This run uses the ASAP7 PDK with modified .lib files. The gates' delay, capacitance and power values were changed, so the results differ from those of the original ASAP7. The other PDK files (.lef, .gds, wire RC) are unchanged.

$ cat config.mk
export PLATFORM = asap7
export DESIGN_NAME = bild_scanout
export DESIGN_NICKNAME = d
export VERILOG_FILES = /design/src/rtl/bild_scanout.sv
export SDC_FILE = /design/constraint.sdc
export NUM_CORES = 1
export LEC_CHECK = 0
export BC_NLDM_LIB_FILES = /design/modified/asap7sc7p5t_AO_RVT_FF_nldm_211120.lib /design/modified/asap7sc7p5t_INVBUF_RVT_FF_nldm_220122.lib /design/modified/asap7sc7p5t_OA_RVT_FF_nldm_211120.lib /design/modified/asap7sc7p5t_SIMPLE_RVT_FF_nldm_211120.lib /design/modified/asap7sc7p5t_SEQ_RVT_FF_nldm_220123.lib
export BUFFER_PORTS_ARGS = -buffer_cell BUFx2_ASAP7_75t_R
export CAP_MARGIN = 40
export CORE_ASPECT_RATIO = 1.25
export CORE_UTILIZATION = 55
export CORNER = BC
export DETAILED_ROUTE_END_ITERATION = 12
export PLACE_DENSITY = 0.81
export SETUP_SLACK_MARGIN = 30.0
export SLEW_MARGIN = 25
export SYNTH_ARGS = -nofsm -noshare
export SYNTH_HDL_FRONTEND = slang
export SYNTH_SLANG_ARGS = --single-unit
$ cat constraint.sdc
# times in ps, capacitances in fF
create_clock -name clk -period 310 [get_ports clk]
set_clock_uncertainty 20 [all_clocks]
set_input_delay 62 -clock clk [delete_from_list [all_inputs] [get_ports clk]]
set_output_delay 62 -clock clk [all_outputs]
set_load 2 [all_outputs]
$ cat src/rtl/bild_scanout.sv
// bild_scanout: VGA scan-out engine. Walks the raster with h/v counters
// advanced by pixel_ce, addresses the framebuffer with 4x replication and
// drives registered RGB332 colour plus syncs, all aligned to one pixel.
module bild_scanout #(
  parameter int H_VISIBLE   = 640,
  parameter int H_FRONT     = 16,
  parameter int H_SYNC      = 96,
  parameter int H_BACK      = 48,
  parameter int V_VISIBLE   = 480,
  parameter int V_FRONT     = 10,
  parameter int V_SYNC      = 2,
  parameter int V_BACK      = 33,
  parameter int SCALE_SHIFT = 2
) (
  input  logic       clk,
  input  logic       reset,
  input  logic       pixel_ce,
  output logic [7:0] x_data,
  output logic [7:0] y_data,
  input  logic [7:0] pixelData,
  output logic [2:0] red,
  output logic [2:0] green,
  output logic [1:0] blue,
  output logic       hsync,
  output logic       vsync,
  output logic       de,
  output logic       vblank,
  output logic       frame_start
);

  localparam int H_TOTAL = H_VISIBLE + H_FRONT + H_SYNC + H_BACK;
  localparam int V_TOTAL = V_VISIBLE + V_FRONT + V_SYNC + V_BACK;
  localparam int HW      = $clog2(H_TOTAL);
  localparam int VW      = $clog2(V_TOTAL);

  localparam logic [HW-1:0] H_LAST     = HW'(H_TOTAL - 1);
  localparam logic [HW-1:0] H_VIS_END  = HW'(H_VISIBLE);
  localparam logic [HW-1:0] H_SYNC_BEG = HW'(H_VISIBLE + H_FRONT);
  localparam logic [HW-1:0] H_SYNC_END = HW'(H_VISIBLE + H_FRONT + H_SYNC);
  localparam logic [VW-1:0] V_LAST     = VW'(V_TOTAL - 1);
  localparam logic [VW-1:0] V_VIS_END  = VW'(V_VISIBLE);
  localparam logic [VW-1:0] V_SYNC_BEG = VW'(V_VISIBLE + V_FRONT);
  localparam logic [VW-1:0] V_SYNC_END = VW'(V_VISIBLE + V_FRONT + V_SYNC);

  logic [HW-1:0] r_h;
  logic [VW-1:0] r_v;
  logic [2:0]    r_red;
  logic [2:0]    r_green;
  logic [1:0]    r_blue;
  logic          r_hsync;
  logic          r_vsync;
  logic          r_de;
  logic          r_vblank;
  logic          r_frame_start;

  logic          w_h_last;
  logic          w_v_last;
  logic          w_de;
  logic          w_hsync;
  logic          w_vsync;
  logic          w_vblank;

  assign w_h_last = (r_h == H_LAST);
  assign w_v_last = (r_v == V_LAST);
  assign w_de     = (r_h < H_VIS_END) && (r_v < V_VIS_END);
  assign w_hsync  = !((r_h >= H_SYNC_BEG) && (r_h < H_SYNC_END));
  assign w_vsync  = !((r_v >= V_SYNC_BEG) && (r_v < V_SYNC_END));
  assign w_vblank = (r_v >= V_VIS_END);

  // Framebuffer address comes straight from the counters so pixelData is
  // ready to sample on the same edge that advances them.
  assign x_data = 8'(r_h >> SCALE_SHIFT);
  assign y_data = 8'(r_v >> SCALE_SHIFT);

  // Raster position: h wraps at end of line and carries into v.
  always_ff @(posedge clk or posedge reset) begin
    if (reset) begin
      r_h <= '0;
      r_v <= '0;
    end else if (pixel_ce) begin
      if (w_h_last) begin
        r_h <= '0;
        r_v <= w_v_last ? '0 : r_v + 1'b1;
      end else begin
        r_h <= r_h + 1'b1;
      end
    end
  end

  // Output stage: colour and syncs for the current position, one pixel late.
  always_ff @(posedge clk or posedge reset) begin
    if (reset) begin
      r_red    <= '0;
      r_green  <= '0;
      r_blue   <= '0;
      r_hsync  <= 1'b1;
      r_vsync  <= 1'b1;
      r_de     <= 1'b0;
      r_vblank <= 1'b0;
    end else if (pixel_ce) begin
      r_red    <= w_de ? pixelData[7:5] : 3'd0;
      r_green  <= w_de ? pixelData[4:2] : 3'd0;
      r_blue   <= w_de ? pixelData[1:0] : 2'd0;
      r_hsync  <= w_hsync;
      r_vsync  <= w_vsync;
      r_de     <= w_de;
      r_vblank <= w_vblank;
    end
  end

  // Frame wrap strobe: single clk wide, cleared on every non-wrap edge.
  always_ff @(posedge clk or posedge reset) begin
    if (reset) begin
      r_frame_start <= 1'b0;
    end else begin
      r_frame_start <= pixel_ce && w_h_last && w_v_last;
    end
  end

  assign red         = r_red;
  assign green       = r_green;
  assign blue        = r_blue;
  assign hsync       = r_hsync;
  assign vsync       = r_vsync;
  assign de          = r_de;
  assign vblank      = r_vblank;
  assign frame_start = r_frame_start;

endmodule

$ cat asap7_excerpts/config.mk
# Some lines of asap7/config.mk
# A value set with ?= is a default, which the design's own settings replace.
export DONT_USE_CELLS          = *x1p*_ASAP7* *xp*_ASAP7*
export DONT_USE_CELLS          += SDF* ICG*
export IO_PLACER_H             ?= M4
export IO_PLACER_V             ?= M5
export MIN_ROUTING_LAYER       ?= M2
export MIN_CLK_ROUTING_LAYER   ?= M4
export MAX_ROUTING_LAYER       ?= M7
$ cat asap7_excerpts/tech.lef
# Some lines of asap7/lef/asap7_tech_1x_201209.lef
LAYER M1
  TYPE ROUTING ;
  DIRECTION VERTICAL ;
  PITCH 0.036 ;
  WIDTH 0.018 ;
END M1
LAYER M2
  TYPE ROUTING ;
  DIRECTION HORIZONTAL ;
  WIDTH 0.018 ;
  PITCH 0.045 0.036 ;
END M2
LAYER M3
  TYPE ROUTING ;
  DIRECTION VERTICAL ;
  PITCH 0.036 ;
  WIDTH 0.018 ;
END M3
LAYER M4
  TYPE ROUTING ;
  DIRECTION HORIZONTAL ;
  PITCH 0.048 ;
  WIDTH 0.024 ;
END M4
LAYER M5
  TYPE ROUTING ;
  DIRECTION VERTICAL ;
  PITCH 0.048 ;
  WIDTH 0.024 ;
END M5
LAYER M6
  TYPE ROUTING ;
  DIRECTION HORIZONTAL ;
  PITCH 0.064 ;
  WIDTH 0.032 ;
END M6
LAYER M7
  TYPE ROUTING ;
  DIRECTION VERTICAL ;
  PITCH 0.064 ;
  WIDTH 0.032 ;
  TYPE ROUTING ;
  DIRECTION VERTICAL ;
END M7
# Some lines of asap7/lef/asap7sc7p5t_28_R_1x_220121a.lef
SITE asap7sc7p5t
  CLASS CORE ;
  SIZE 0.054 BY 0.270 ;
END asap7sc7p5t
$ cat asap7_excerpts/setRC.tcl
# Some lines of asap7/setRC.tcl
# Resistance in kohm and capacitance in fF, per um of wire. Final timing uses extracted values instead.
set_layer_rc -layer M2 -resistance 4.62311E-02 -capacitance 1.84542E-01
set_layer_rc -layer M3 -resistance 3.63251E-02 -capacitance 1.53955E-01
set_layer_rc -layer M4 -resistance 2.03083E-02 -capacitance 1.89434E-01
set_layer_rc -layer M5 -resistance 1.93005E-02 -capacitance 1.71593E-01
set_layer_rc -layer M6 -resistance 1.18619E-02 -capacitance 1.76146E-01
set_layer_rc -layer M7 -resistance 1.25311E-02 -capacitance 1.47030E-01
set_wire_rc -signal -resistance 3.23151E-02 -capacitance 1.73323E-01
set_wire_rc -clock -resistance 5.13971E-02 -capacitance 1.44549E-01
$ cat asap7_excerpts/modified/cells.lib
/* Modified .lib (not the original ASAP7 values) */
/* Excerpt of the modified library that the flow read. Cells: for some kinds of gate, the type with
   the most total area after synthesis of the first run. It also covers part of the worst setup path
   after layout of the first run. Delay tables are given for some arcs of that path, cut to the rows
   and columns near its slews and loads. The other tables are samples, cut to their first index
   points. Units and nominal conditions, the same in each file, are given once. Other cells,
   attributes and tables are omitted. */
/* /design/modified/asap7sc7p5t_AO_RVT_FF_nldm_211120.lib (modified) */
library (asap7sc7p5t_AO_RVT_FF_nldm_211120) {
  delay_model : table_lookup;
  capacitive_load_unit (1,ff);
  leakage_power_unit : "1pW";
  time_unit : "1ps";
  voltage_unit : "1V";
  nom_voltage : 0.77;
  lu_table_template (delay_template_7x7_x1) {
    variable_1 : input_net_transition;
    variable_2 : total_output_net_capacitance;
  }
  cell (AO32x1_ASAP7_75t_R) {
    area : 0.11664;
    leakage_power () {
      value : 97.2592;
    }
    pin (Y) {
      direction : output;
      function : "(A1 * A2 * A3) + (B1 * B2)";
      max_capacitance : 46.08;
      timing () {
        related_pin : "A1";
        timing_sense : positive_unate;
        timing_type : combinational;
        cell_rise (delay_template_7x7_x1) {
          index_1 ("5, 10");
          index_2 ("0.72, 1.44");
          values ( \
            "15.7982, 18.3195", \
            "17.0739, 19.5896" \
          );
        }
      }
    }
    pin (A1) {
      direction : input;
      capacitance : 0.605967;
    }
    pin (A2) {
      direction : input;
      capacitance : 0.512013;
    }
    pin (A3) {
      direction : input;
      capacitance : 0.564018;
    }
    pin (B1) {
      direction : input;
      capacitance : 0.529641;
    }
    pin (B2) {
      direction : input;
      capacitance : 0.482967;
    }
  }
}
/* /design/modified/asap7sc7p5t_INVBUF_RVT_FF_nldm_220122.lib (modified) */
library (asap7sc7p5t_INVBUF_RVT_FF_nldm_211120) {
  lu_table_template (delay_template_7x7_x1) {
    variable_1 : input_net_transition;
    variable_2 : total_output_net_capacitance;
  }
  power_lut_template (power_template_7x7_x1) {
    variable_1 : input_transition_time;
    variable_2 : total_output_net_capacitance;
  }
  cell (BUFx2_ASAP7_75t_R) {
    area : 0.0729;
    leakage_power () {
      value : 147.864;
    }
    pin (Y) {
      direction : output;
      function : "A";
      max_capacitance : 92.16;
      timing () {
        related_pin : "A";
        timing_sense : positive_unate;
        timing_type : combinational;
        cell_rise (delay_template_7x7_x1) {
          index_1 ("20, 40");
          index_2 ("1.44, 2.88");
          values ( \
            "19.8449, 22.5042", \
            "24.1485, 26.8934" \
          );
        }
      }
    }
    pin (A) {
      direction : input;
      capacitance : 0.652057;
    }
  }
  cell (INVx1_ASAP7_75t_R) {
    area : 0.04374;
    leakage_power () {
      value : 48.272;
    }
    pin (Y) {
      direction : output;
      function : "!A";
      max_capacitance : 46.08;
      timing () {
        related_pin : "A";
        timing_sense : negative_unate;
        timing_type : combinational;
        cell_rise (delay_template_7x7_x1) {
          index_1 ("40, 80");
          index_2 ("2.88, 5.76, 11.52");
          values ( \
            "20.7975, 29.6903, 44.5043", \
            "27.9952, 39.9672, 57.9027" \
          );
        }
      }
      internal_power () {
        related_pin : "A";
        rise_power (power_template_7x7_x1) {
          index_1 ("5, 10");
          index_2 ("0.72, 1.44, 2.88");
          values ( \
            "0.126452, 0.130234, 0.133337", \
            "0.121752, 0.124028, 0.126332" \
          );
        }
      }
    }
    pin (A) {
      direction : input;
      capacitance : 0.929854;
    }
  }
}
/* /design/modified/asap7sc7p5t_OA_RVT_FF_nldm_211120.lib (modified) */
library (asap7sc7p5t_OA_RVT_FF_nldm_211120) {
  lu_table_template (delay_template_7x7_x1) {
    variable_1 : input_net_transition;
    variable_2 : total_output_net_capacitance;
  }
  cell (OAI21x1_ASAP7_75t_R) {
    area : 0.11664;
    leakage_power () {
      value : 141.025;
    }
    pin (Y) {
      direction : output;
      function : "(!A1 * !A2) + (!B)";
      max_capacitance : 46.08;
      timing () {
        related_pin : "A1";
        timing_sense : negative_unate;
        timing_type : combinational;
        cell_rise (delay_template_7x7_x1) {
          index_1 ("5, 10, 20");
          index_2 ("0.72, 1.44");
          values ( \
            "7.54786, 9.44464", \
            "9.03822, 10.9052", \
            "11.5255, 13.8348" \
          );
        }
      }
    }
    pin (A1) {
      direction : input;
      capacitance : 1.62337;
    }
    pin (A2) {
      direction : input;
      capacitance : 1.41339;
    }
    pin (B) {
      direction : input;
      capacitance : 1.80635;
    }
  }
}
/* /design/modified/asap7sc7p5t_SIMPLE_RVT_FF_nldm_211120.lib (modified) */
library (asap7sc7p5t_SIMPLE_RVT_FF_nldm_250407) {
  lu_table_template (delay_template_7x7) {
    variable_1 : input_net_transition;
    variable_2 : total_output_net_capacitance;
  }
  power_lut_template (power_template_7x7) {
    variable_1 : input_transition_time;
    variable_2 : total_output_net_capacitance;
  }
  cell (AND3x1_ASAP7_75t_R) {
    area : 0.08748;
    cell_leakage_power : 103.817;
    leakage_power () {
      value : 103.817;
    }
    pin (Y) {
      direction : output;
      function : "(A * B * C)";
      max_capacitance : 46.08;
      timing () {
        related_pin : "A";
        timing_sense : positive_unate;
        timing_type : combinational;
        cell_rise (delay_template_7x7) {
          index_1 ("5, 10, 20");
          index_2 ("0.72, 1.44, 2.88");
          values ( \
            "12.0258, 13.9803, 17.3177", \
            "12.9845, 14.9281, 18.2604", \
            "14.8849, 16.8388, 20.1815" \
          );
        }
      }
    }
    pin (A) {
      direction : input;
      capacitance : 0.757854;
    }
    pin (B) {
      direction : input;
      capacitance : 0.710439;
    }
    pin (C) {
      direction : input;
      capacitance : 0.748684;
    }
  }
  cell (NAND3x1_ASAP7_75t_R) {
    area : 0.16038;
    cell_leakage_power : 168.111;
    leakage_power () {
      value : 168.111;
    }
    pin (Y) {
      direction : output;
      function : "(!A) + (!B) + (!C)";
      max_capacitance : 46.08;
      timing () {
        related_pin : "A";
        timing_sense : negative_unate;
        timing_type : combinational;
        cell_rise (delay_template_7x7) {
          index_1 ("5, 10, 20");
          index_2 ("0.72, 1.44, 2.88");
          values ( \
            "5.84628, 7.61513, 10.9604", \
            "7.15777, 8.88413, 12.2321", \
            "9.17736, 11.3709, 14.9316" \
          );
        }
      }
    }
    pin (A) {
      direction : input;
      capacitance : 1.61958;
    }
    pin (B) {
      direction : input;
      capacitance : 1.57543;
    }
    pin (C) {
      direction : input;
      capacitance : 1.52009;
    }
  }
  cell (NOR2x1_ASAP7_75t_R) {
    area : 0.08748;
    cell_leakage_power : 57.3411;
    leakage_power () {
      value : 57.3411;
    }
    pin (Y) {
      direction : output;
      function : "(!A * !B)";
      max_capacitance : 46.08;
      timing () {
        related_pin : "A";
        timing_sense : negative_unate;
        timing_type : combinational;
        cell_rise (delay_template_7x7) {
          index_1 ("5, 10, 20");
          index_2 ("0.72, 1.44, 2.88");
          values ( \
            "8.16867, 10.443, 14.8912", \
            "9.63594, 11.9828, 16.4533", \
            "11.5263, 14.3244, 19.2918" \
          );
        }
      }
    }
    pin (A) {
      direction : input;
      capacitance : 1.45985;
    }
    pin (B) {
      direction : input;
      capacitance : 1.47961;
    }
  }
  cell (OR5x1_ASAP7_75t_R) {
    area : 0.11664;
    cell_leakage_power : 87.7276;
    leakage_power () {
      value : 87.7276;
    }
    pin (Y) {
      direction : output;
      function : "(A) + (B) + (C) + (D) + (E)";
      max_capacitance : 46.08;
      timing () {
        related_pin : "A";
        timing_sense : positive_unate;
        timing_type : combinational;
        cell_rise (delay_template_7x7) {
          index_1 ("5, 10");
          index_2 ("0.72, 1.44");
          values ( \
            "8.74138, 10.3032", \
            "9.84905, 11.4106" \
          );
        }
      }
    }
    pin (A) {
      direction : input;
      capacitance : 0.60138;
    }
    pin (B) {
      direction : input;
      capacitance : 0.553827;
    }
    pin (C) {
      direction : input;
      capacitance : 0.551702;
    }
    pin (D) {
      direction : input;
      capacitance : 0.552133;
    }
    pin (E) {
      direction : input;
      capacitance : 0.595348;
    }
  }
  cell (TIEHIx1_ASAP7_75t_R) {
    area : 0.04374;
    cell_leakage_power : 1.53943;
    leakage_power () {
      value : 1.53943;
    }
    pin (H) {
      direction : output;
      function : "1";
    }
  }
  cell (XNOR2x2_ASAP7_75t_R) {
    area : 0.16038;
    cell_leakage_power : 174.432;
    leakage_power () {
      value : 174.432;
    }
    pin (Y) {
      direction : output;
      function : "(A * B) + (!A * !B)";
      max_capacitance : 92.16;
      timing () {
        related_pin : "A";
        timing_sense : non_unate;
        timing_type : combinational;
        cell_rise (delay_template_7x7) {
          index_1 ("5, 10");
          index_2 ("1.44, 2.88, 5.76");
          values ( \
            "22.8088, 25.303, 29.7809", \
            "24.0798, 26.5799, 31.0532" \
          );
        }
      }
      internal_power () {
        related_pin : "B";
        rise_power (power_template_7x7) {
          index_1 ("5, 10");
          index_2 ("1.44, 2.88, 5.76");
          values ( \
            "0.896882, 0.911036, 0.923048", \
            "0.888314, 0.901621, 0.914368" \
          );
        }
      }
    }
    pin (A) {
      direction : input;
      capacitance : 1.55843;
    }
    pin (B) {
      direction : input;
      capacitance : 1.46065;
    }
  }
}
/* /design/modified/asap7sc7p5t_SEQ_RVT_FF_nldm_220123.lib (modified) */
library (asap7sc7p5t_SEQ_RVT_FF_nldm_220123) {
  lu_table_template (delay_template_7x7) {
    variable_1 : input_net_transition;
    variable_2 : total_output_net_capacitance;
  }
  power_lut_template (passive_power_template_7x1) {
    variable_1 : input_transition_time;
  }
  cell (DFFASRHQNx1_ASAP7_75t_R) {
    area : 0.37908;
    leakage_power () {
      value : 354.648;
    }
    pin (QN) {
      direction : output;
      function : "IQN";
      max_capacitance : 46.08;
      timing () {
        related_pin : "CLK";
        timing_sense : non_unate;
        timing_type : rising_edge;
        cell_fall (delay_template_7x7) {
          index_1 ("10, 20, 40");
          index_2 ("2.88, 5.76, 11.52");
          values ( \
            "51.6751, 61.9796, 78.6023", \
            "54.676, 64.9811, 81.6009", \
            "59.1033, 69.4167, 86.0466" \
          );
        }
      }
    }
    pin (CLK) {
      direction : input;
      capacitance : 0.503152;
      internal_power () {
        when : "(!D * !RESETN * !SETN * !QN)";
        rise_power (passive_power_template_7x1) {
          index_1 ("5, 10");
          values ( \
            "0.3345, 0.32966" \
          );
        }
      }
    }
    pin (D) {
      direction : input;
      capacitance : 0.623429;
    }
    pin (RESETN) {
      direction : input;
      capacitance : 0.802909;
    }
    pin (SETN) {
      direction : input;
      capacitance : 1.16446;
    }
    ff (IQN,IQNN) {
      clear : "!SETN";
      clocked_on : "CLK";
      next_state : "!D";
      preset : "!RESETN";
    }
  }
}
Results with the modified .lib:
======== Yosys cells after proc, flatten, opt, wreduce, memory -nomap -nowiden ========
Cells that the tools add are included.
operators by class
  $add $sub $neg .......................... 2
  order comparisons ....................... 7
  equal/unequal tests ..................... 2
  muxes and demuxes ....................... 5
  reduce and logical (&&, ||, !) cells .... 8
operators with widths
  kind                                                                 count
  adder 10 x 1 -> 10 bit (second input constant)                       2
  == test 10 bit (second input constant)                               2
  greater-or-equal comparator 10 x 9 -> 1 bit (second input constant)  2
  < comparator 10 bit (second input constant)                          2
  < comparator 10 x 9 -> 1 bit (second input constant)                 2
  2-to-1 mux 10 bit                                                    2
  greater-or-equal comparator 10 bit (second input constant)           1
  2-to-1 mux 3 bit                                                     2
  logical AND 1 bit                                                    5
  logical NOT 1 bit                                                    2
  2-to-1 mux 2 bit                                                     1
  AND reduction 2 bit                                                  1
storage, ports and cells
  flip-flop bits (word level) ............. 33
  bits of input ports ..................... 11
  output and inout port bits .............. 29
  logic and storage cells ................. 34

======== Longest topological paths before layout ========
Gate-level depths: netlist of the first run.
  depth in word-level cells ............... 3
  gate-level depth with buffers ........... 8
  depth with buffers taken out ............ 5

======== Worst setup path before layout of the first run ========
No wires, ideal clock.
  path kind ............................... input port to flip-flop
  start point ............................. input port pixel_ce
  end point ............................... register r_v[7]
  setup time .............................. 15.8 ps
  arrival ................................. 201.8 ps
  setup slack ............................. 72.4 ps
  cell stages on the path ................. 8
  path through ............................ BUFx6f -> INVx4 -> OR5x1 -> BUFx6f -> OR5x1 -> BUFx6f -> NOR2x1 -> XNOR2x2
between the ends
  cells in the longest elaborated chain, start to end .. 1
RTL lines
  element                        line  RTL
  start, declared                17    input logic pixel_ce,
  AND reduction 2 bit (no line)  -
  end signal, assigned           83    r_v <= w_v_last ? '0 : r_v + 1'b1;
  end, declared                  46    logic [VW-1:0] r_v;
Every way passes these cells.
A chain may end at the register's enable or synchronous reset.

======== Final worst setup path of the first run ========
  start point ............................. register r_h[5]
  end point ............................... output port x_data[3]
RTL lines
  element                 line  RTL
  start, declared         45    logic [HW-1:0] r_h;
  start signal, assigned  85    r_h <= r_h + 1'b1;
  end, declared           18    output logic [7:0] x_data,
No word-level cell between the ends.

======== The excerpt's cells in the synthesized netlist of the first run ========
cells by type
  cell type         count  area of all instances (um^2)
  DFFASRHQNx1       33     12.510
  INVx1             33     1.443
  XNOR2x2           8      1.283
  BUFx2             17     1.239
  AO32x1            8      0.933
  AND3x1            7      0.612
  NOR2x1            7      0.612
  OR5x1             5      0.583
  OAI21x1           4      0.467
  NAND3x1           1      0.160
  TIEHIx1           1      0.044
  other types (15)  42     4.447
  all cells         166    24.334

======== Cell delays on the worst setup path of the routed design of the first run ========
Extracted parasitics: loads include the wires, and delays are computed at the effective capacitance, not at the whole load.
start of the path
  path kind ............................... flip-flop to output port
  clock arrival at the launching flip-flop .. 45.1 ps
arc by arc
  cell type    timing arc  edge in and out  wire delay to the input (ps)  slew at the input (ps)  fanout  output load (fF)  arc delay (ps)
  DFFASRHQNx1  CLK->QN     rise->fall       0.0                           26.9                    6       5.35              64.5
  INVx1        A->Y        fall->rise       0.7                           43.5                    5       4.13              25.2
  BUFx2        A->Y        rise->rise       0.7                           34.1                    1       2.21              24.2
at the end point
  arrival ................................. 160.6 ps
  data required time ...................... 228.0 ps
  setup slack ............................. 67.4 ps

Results with the modified .lib:
==> impl_results.md, run 1 <==
* Worst r2r src: r_h[4]$_DFFE_PP0P_
* I/O Pins at 40
* Vias at about 1600
* Largest net degree at the start of global routing at 23
* Post-DP HPWL at about 330 microns
* Min cycle time layout at about 240 ps
* Flip-flop and latch count after synthesis at 33
* Post-cts resize count at 0
* Final ANT Viol Nets at 0
* Clk root buf: BUFx2
* Clock tree sinks at 33
* Number of global-route vias before repair at roughly 1500
* First-pass GRT wire length at about 700 microns
* NumNets Final at about 240
* Arr. time, crit path at 161 ps
* Clock transition at path regs at approximately 27 ps
* Commonest non-fill, non-tap cell in the layout: BUFx2
* Post-synthesis adder-cell area fraction at 0%
* Worst Path Buf+Inv at 2
* Crit-path leading delay family: flip-flops
* Area grow syn2layout at 20.9%
* Clk buf depth at 2
* Synthesized instance count at roughly 170
* Non-filler cells, final at 280
* Pleak at 21.1 nW
* Final-layout fill cell count at ~240
* Source of the critical timing path: r_h[5]$_DFFE_PP0P_
* CTS tree: done
* Simple-Gate Fraction of Synth Area at between 10% and 20%
* Slew margin rel. at around 59%
* WL/cell at around 1.5 microns
* Power Dens Cells at about 19000 mW/mm^2
* Main combinational cell family by area after synthesis: simple AND/OR/NAND/NOR gates
* Clk Latency, worst-skew pair at around 45 ps
* Final setup fails at 0
* Fin Hold WS at between 8 and 9 ps
* CTS Hold Bufs at 0
* H-Tree Depth at 2
* Die height at approximately 9.4 microns
* Final Hold Viols at 0
* Ant diodes at 0
* Max-cap violations at 0
* Core area at about 43 sq um
* Hold WC Path Type: in2reg
* Post-synthesis cell area at 24.3 sq um
* Critical path data required time at approximately 230 ps
* Final period util at 78.3%
* Post-synthesis compound-gate area fraction at 10.5%
* Row cnt at 27
* CP cell instances: INVx1 -> BUFx2
* Post-Route WL at between 400 and 500 microns
* Distinct cells, synth at 26
* Die area at around 75 sq um
* XOR/XNOR share of the synthesized area at between 7 and 8%
* DP Cell Count at about 270
* Routability cong. at about 0.5
* Reg2Reg Depth at 5
* Post-CTS Setup Inserts at 0
* R2r endpoint: r_v[7]$_DFFE_PP0P_
* Residual DRC count at 0
* Die W at slightly below 8 microns
* RSZ-0062 raised after global routing: no
* Cts bufs inserted at 5
* I/O Buffers at 39
* 1st-pass router iterations at 3
* Slew Viols, Final at 0
* Most frequent cells in the layout: 45 x BUFx2, 33 x INVx1, 33 x DFFASRHQNx1, 33 x TIEHIx1
* Syn avg cell area at ~0.15 sq um
* Hold Crit Endpoint: green[0]$_DFFE_PP0P_
* Max Fclk at roughly 4100 MHz
* CP endpoint kind: primary output
* Startpoint types: register
* Status: finished clean
* Min-delay src: pixelData[2]
* Hold depth at 2
* Ys Warns at 1
* Crit Path Class: reg2out
* Post-route setup TNS at 0 ps
* Reg2Reg Setup Slack at 72 ps
* CP max stage delay at 65 ps
* Grt ovf at 0
* Least-Margin Pin Slew at between 100 and 150 ps
* Seq/Total Area, Yosys at between 50% and 60%
* Crit-path slowest cell: DFFASRHQNx1
* Share of cells above drive strength 1 at a little under a third
* Max VDD drop at between 8000 and 9000 uV
* CP Max Fanout at 6
* Initial core utilization at 56.7%
* DR iter-0 viols at 39
* GR Util All Layers at roughly 7.4%
* DR vias/cell at a little under 6
stage by stage:
| step | setup WS [ps] | util [%] | cell area [sq um] | power (mW) |
|---|---|---|---|---|
| after floorplan | 72.4 | - | 25.7 | 0.413 |
| after global placement | 50.7 | 66.6 | 28.6 | 0.443 |
| after detailed placement | 49.6 | 66.6 | 28.6 | 0.445 |
| after CTS | 68.9 | 68.5 | 29.4 | 0.561 |
| after global routing | 62.2 | 68.5 | 29.4 | 0.578 |
| final | 67.4 | 68.5 | 29.4 | 0.559 |
worst max path at each step:
| stage | to | cells after the start |
|---|---|---|
| after floorplan | r_v[7]$_DFFE_PP0P_ | 8 |
| after global placement | r_v[7]$_DFFE_PP0P_ | 6 |
| after detailed placement | r_v[7]$_DFFE_PP0P_ | 6 |
| after CTS | x_data[3] | 2 |
| after global routing | x_data[3] | 2 |
| final | x_data[3] | 2 |
worst reg2reg max path: stages (launching register included):
cell and delay, ps:
DFFASRHQNx1 68, OR2x2 19, OR5x1 36, OR5x1 39, NOR2x1 17, XNOR2x2 26
synthesized netlist by cell type (all sizes together):
master     instances  area (sq um)
XNOR2             10          1.63
NAND2              1        0.0875
AND3               7         0.612
BUF               20          1.68
DFFASRHQN         33          12.5
AO22               1         0.131
AO32               8         0.933
TIEHI              1        0.0437
OR2                3         0.262
XOR2               1         0.160
INV               34          1.53
OAI21              4         0.467
OR4                4         0.408
NAND3              1         0.160
AND4               6         0.612
AOI21              3         0.350
AND2               3         0.262
OA21               4         0.408
OR3                7         0.627
OR5                5         0.583
AO21               3         0.262
NOR2               7         0.612
power breakdown:
part | switching, mW | leakage [nW] | internal (mW)
registers | 0.0521 | 7.14 | 0.191
clock network | 0.0542 | 1.11 | 0.0650
logic | 0.104 | 12.9 | 0.0930
cells by family after synthesis:
group | Yosys count
buffers and inverters | 54
AND/OR/NAND/NOR | 44
flip-flops | 33
other | 1
AO/OA/AOI/OAI | 23
XOR/XNOR | 11
routing by layer:
metal  global-route usage (%)  wire, microns
M5                       2.67             15
M6                          0              0
M4                       3.63             51
M2                       14.9            132
M3                       15.1            216
M7                          0              0
flip-flops by register name (all words and copies together), names as in the netlist:
name         count
blue             2
de               1
frame_start      1
green            3
hsync            1
r_h             10
r_v             10
red              3
vblank           1
vsync            1
final cells by class:
| type | count | area [sq um] | share of cell area [%] |
|---|---|---|---|
| multi-input cells | 78 | 8.57 | 29.2 |
| well taps | 54 | 1.57 | 5.35 |
| flip-flops and latches | 33 | 12.5 | 42.5 |
| repair buffers | 40 | 2.93 | 9.97 |
| inverters | 34 | 1.53 | 5.21 |
| clock buffers | 8 | 0.846 | 2.88 |
| tie cells | 33 | 1.44 | 4.91 |
No activity file was read; power rests on OpenSTA's default activity.
==> inputs of run 2 (changes only) <==
--- a/config.mk
+++ b/config.mk
@@ -5,14 +5,15 @@
 export SDC_FILE = /design/constraint.sdc
 export NUM_CORES = 1
 export LEC_CHECK = 0
+export ABC_AREA = 1
 export BC_NLDM_LIB_FILES = /design/modified/asap7sc7p5t_AO_RVT_FF_nldm_211120.lib /design/modified/asap7sc7p5t_INVBUF_RVT_FF_nldm_220122.lib /design/modified/asap7sc7p5t_OA_RVT_FF_nldm_211120.lib /design/modified/asap7sc7p5t_SIMPLE_RVT_FF_nldm_211120.lib /design/modified/asap7sc7p5t_SEQ_RVT_FF_nldm_220123.lib
 export BUFFER_PORTS_ARGS = -buffer_cell BUFx2_ASAP7_75t_R
 export CAP_MARGIN = 40
 export CORE_ASPECT_RATIO = 1.25
-export CORE_UTILIZATION = 55
+export CORE_UTILIZATION = 51
 export CORNER = BC
 export DETAILED_ROUTE_END_ITERATION = 12
-export PLACE_DENSITY = 0.81
+export PLACE_DENSITY = 0.78
 export SETUP_SLACK_MARGIN = 30.0
 export SLEW_MARGIN = 25
 export SYNTH_ARGS = -nofsm -noshare
==> constraint.sdc (replaced) <==
# times in ps, capacitances in fF
create_clock -name clk -period 210 [get_ports clk]
set_clock_uncertainty 20 [all_clocks]
set_input_delay 42 -clock clk [delete_from_list [all_inputs] [get_ports clk]]
set_output_delay 42 -clock clk [all_outputs]
set_load 2 [all_outputs]
Results with the modified .lib:
==> impl_results.md, run 2 <==
* Status: finished clean
* Top FF cell, synth: DFFASRHQNx1
* Final Hold Viols at 0
* DR vias/cell at ~5.8
* Post-Route WL at around 730 microns
* Power Dens Cells at about 24000 mW/mm^2
* Crit path top cell by count: BUFx3
* Min cycle time layout at 208 ps
* Ys async rst share at 100%
* Min-delay src: pixelData[7]
* I/O Pins at 40
* Biggest regs: r_h (10), r_v (10)
* Max-cap violations at 0
* Final core occ at a little under 80%
* Flip-flop and latch count after synthesis at 33
* Clock transition at path regs at around 26 ps
* Row cnt at 31
* Critical path data required time at 148 ps
* Commonest non-fill, non-tap cell in the layout: BUFx3
* NumNets Final at ~390
* Largest net degree at the start of global routing at 19
* Reg2Reg Setup Slack at 7 ps
* Worst Path Buf+Inv at 3
* Residual DRC count at 0
* Hold Crit Endpoint: red[2]$_DFFE_PP0P_
* Synthesized instance count at between 200 and 250
* Fin Hold WS at 4.20 ps
* Max VDD drop at 6110 uV
* Clk root buf: BUFx2
* Final setup fails at 0
* Clk buf depth at 2
* CTS tree: done
* Hold depth at 5
* Post-synthesis cell area at between 20 and 30 sq um
* Share of cells above drive strength 1 at approximately half
* Arr. time, crit path at between 100 and 150 ps
* Slew Viols, Final at 0
* Most common cell in the netlist: INVx1
* CP endpoint kind: primary output
* DR iter-0 viols at 36
* Die area at slightly above 90 sq um
* RSZ-0062 raised after global routing: yes
* Least-Margin Pin Slew at about 93 ps
* Design Power at about 1.0 mW
* Pleak at 50.0 nW
* Worst r2r src: r_h[2]$_DFFE_PP0P_
* Vias at between 2000 and 3000
* Crit-path leading delay family: flip-flops
* WL/cell at ~1.7 microns
* Grt ovf at 0
* Seq/Total Area, Yosys at 42.7%
* Crit Path Class: reg2out
* Hold WC Path Type: in2reg
* Initial core utilization at between 50% and 60%
* Non-filler cells, final at 438
* Ys Warns at 1
* First-pass GRT wire length at around 1100 microns
* Routability cong. at between 0.5 and 0.6
* Most frequent cells in the layout: 93 x BUFx3, 40 x INVx1, 35 x NAND2x1
* Final-layout fill cell count at around 230
* Max Fclk at 4810 MHz
* I/O Buffers at 39
* Area grow syn2layout at 49.7%
* Most frequent cells after synthesis: 49 x INVx1, 36 x NAND2x1, 33 x DFFASRHQNx1, 20 x BUFx2, 16 x OR4x1
* Clock tree sinks at 33
* Crit-path slowest cell: DFFASRHQNx1
* H-Tree Depth at 2
* 1st-pass router iterations at 4
* CP cell instances: BUFx3 -> INVx2 -> BUFx3
* GR Util All Layers at a little under a tenth
* Reg2Reg Depth at 9
* Yosys top cell area share at a little over two fifths
* Die W at approximately 9 microns
* Final ANT Viol Nets at 0
* Post-route setup TNS at 0 ps
* R2r endpoint: r_v[5]$_DFFE_PP0P_
* Cts bufs inserted at 5
* Final period util at a little over nine tenths
* Core area at around 56 sq um
* CP max stage delay at slightly above 50 ps
* Clk Latency, worst-skew pair at 47 ps
* Slew margin rel. at between 70% and 80%
* Distinct cells, synth at 28
* Startpoint types: register
* CP Max Fanout at 3
* Cell taking the most area after synthesis: DFFASRHQNx1
* Syn avg cell area at around 0.13 sq um
* Number of global-route vias before repair at around 2400
* Die height at ~10 microns
* Top area cells in the synthesized netlist: DFFASRHQNx1 43%, NAND2x1 11%, INVx1 7.3%
* Number of cells on the critical path at 3
* DP Cell Count at roughly 360
* Post-DP HPWL at about 420 microns
* Ant diodes at 0
## run 2: what timing repair did
item,4_1_cts,5_1_grt
hold buffers,10,0
gates resized for setup,49,15
pin swaps,18,23
endpoints found under the setup margin,50,54
hold endpoints to repair,19,0
cloned,0,1
setup buffers,51,11
## run 2: area by class of cell
type	count	area (sq um)	share of cell area, %
Clock buffer	7	0.612	1.40
Tie cell	33	1.44	3.29
Inverter	49	2.27	5.19
Clock inverter	1	0.0583	0.133
Multi-Input combinational cell	126	13.5	30.9
Timing Repair Buffer	127	11.6	26.5
Tap cell	62	1.81	4.12
Sequential cell	33	12.5	28.5
## run 2: where the power goes
| part | leakage, nW | switching (mW) | internal (mW) | total [mW] |
|---|---|---|---|---|
| logic | 42.1 | 0.293 | 0.329 | 0.623 |
| clock network | 0.751 | 0.0825 | 0.0635 | 0.146 |
| registers | 7.14 | 0.0300 | 0.246 | 0.276 |
## run 2: worst max-delay path by stage
stage | startpoint | end | slack (ps)
3_3_place_gp | r_h[0]$_DFFE_PP0P_ | r_v[9]$_DFFE_PP0P_ | 16
5_1_grt | r_h[9]$_DFFE_PP0P_ | x_data[7] | -2
3_5_place_dp | r_h[0]$_DFFE_PP0P_ | r_v[9]$_DFFE_PP0P_ | 11
2_1_floorplan | r_h[0]$_DFFE_PP0P_ | r_v[9]$_DFFE_PP0P_ | 14
4_1_cts | r_h[9]$_DFFE_PP0P_ | x_data[7] | 4
6_report | r_h[9]$_DFFE_PP0P_ | x_data[7] | 2
## run 2: layer usage
metal | share of wire [%] | global-route usage, % | routed length [microns] | vias to the layer above
M1 | - | - | - | 960
M2 | 28 | 17.6 | 207 | 1343
M6 | 0 | 0 | 0 | 0
M5 | 5.9 | 3.11 | 43 | 0
M4 | 12 | 3.18 | 90 | 49
M3 | 53 | 22.0 | 387 | 210
M7 | 0 | 0 | 0 | -
## run 2: cell families (layout without fill, tap and decap cells)
logic type	Yosys count	count (layout)	synth area share [%]
AO/OA/AOI/OAI	21	22	7.81
AND/OR/NAND/NOR	97	97	31.3
XOR/XNOR	7	7	3.83
buffers and inverters	72	184	14.2
flip-flops	33	33	42.7
other	1	33	0.149
## run 2: stage by stage
| stage | setup WS [ps] | instance area, sq um |
|---|---|---|
| after global placement | 16.1 | 34.8 |
| after CTS | 3.75 | 42.1 |
| after detailed placement | 11.4 | 34.8 |
| after floorplan | 13.6 | 30.7 |
| final | 2.30 | 43.9 |
| after global routing | -1.99 | 43.9 |
## run 2: worst reg2reg max path, stage by stage (launching register included)
cell and delay (ps):
DFFASRHQNx1 51, INVx1 13, BUFx3 18, BUFx3 16
BUFx6f 14, AND3x1 13, AND3x1 17, AND3x1 16
NAND2x1 6, NAND2x1 6
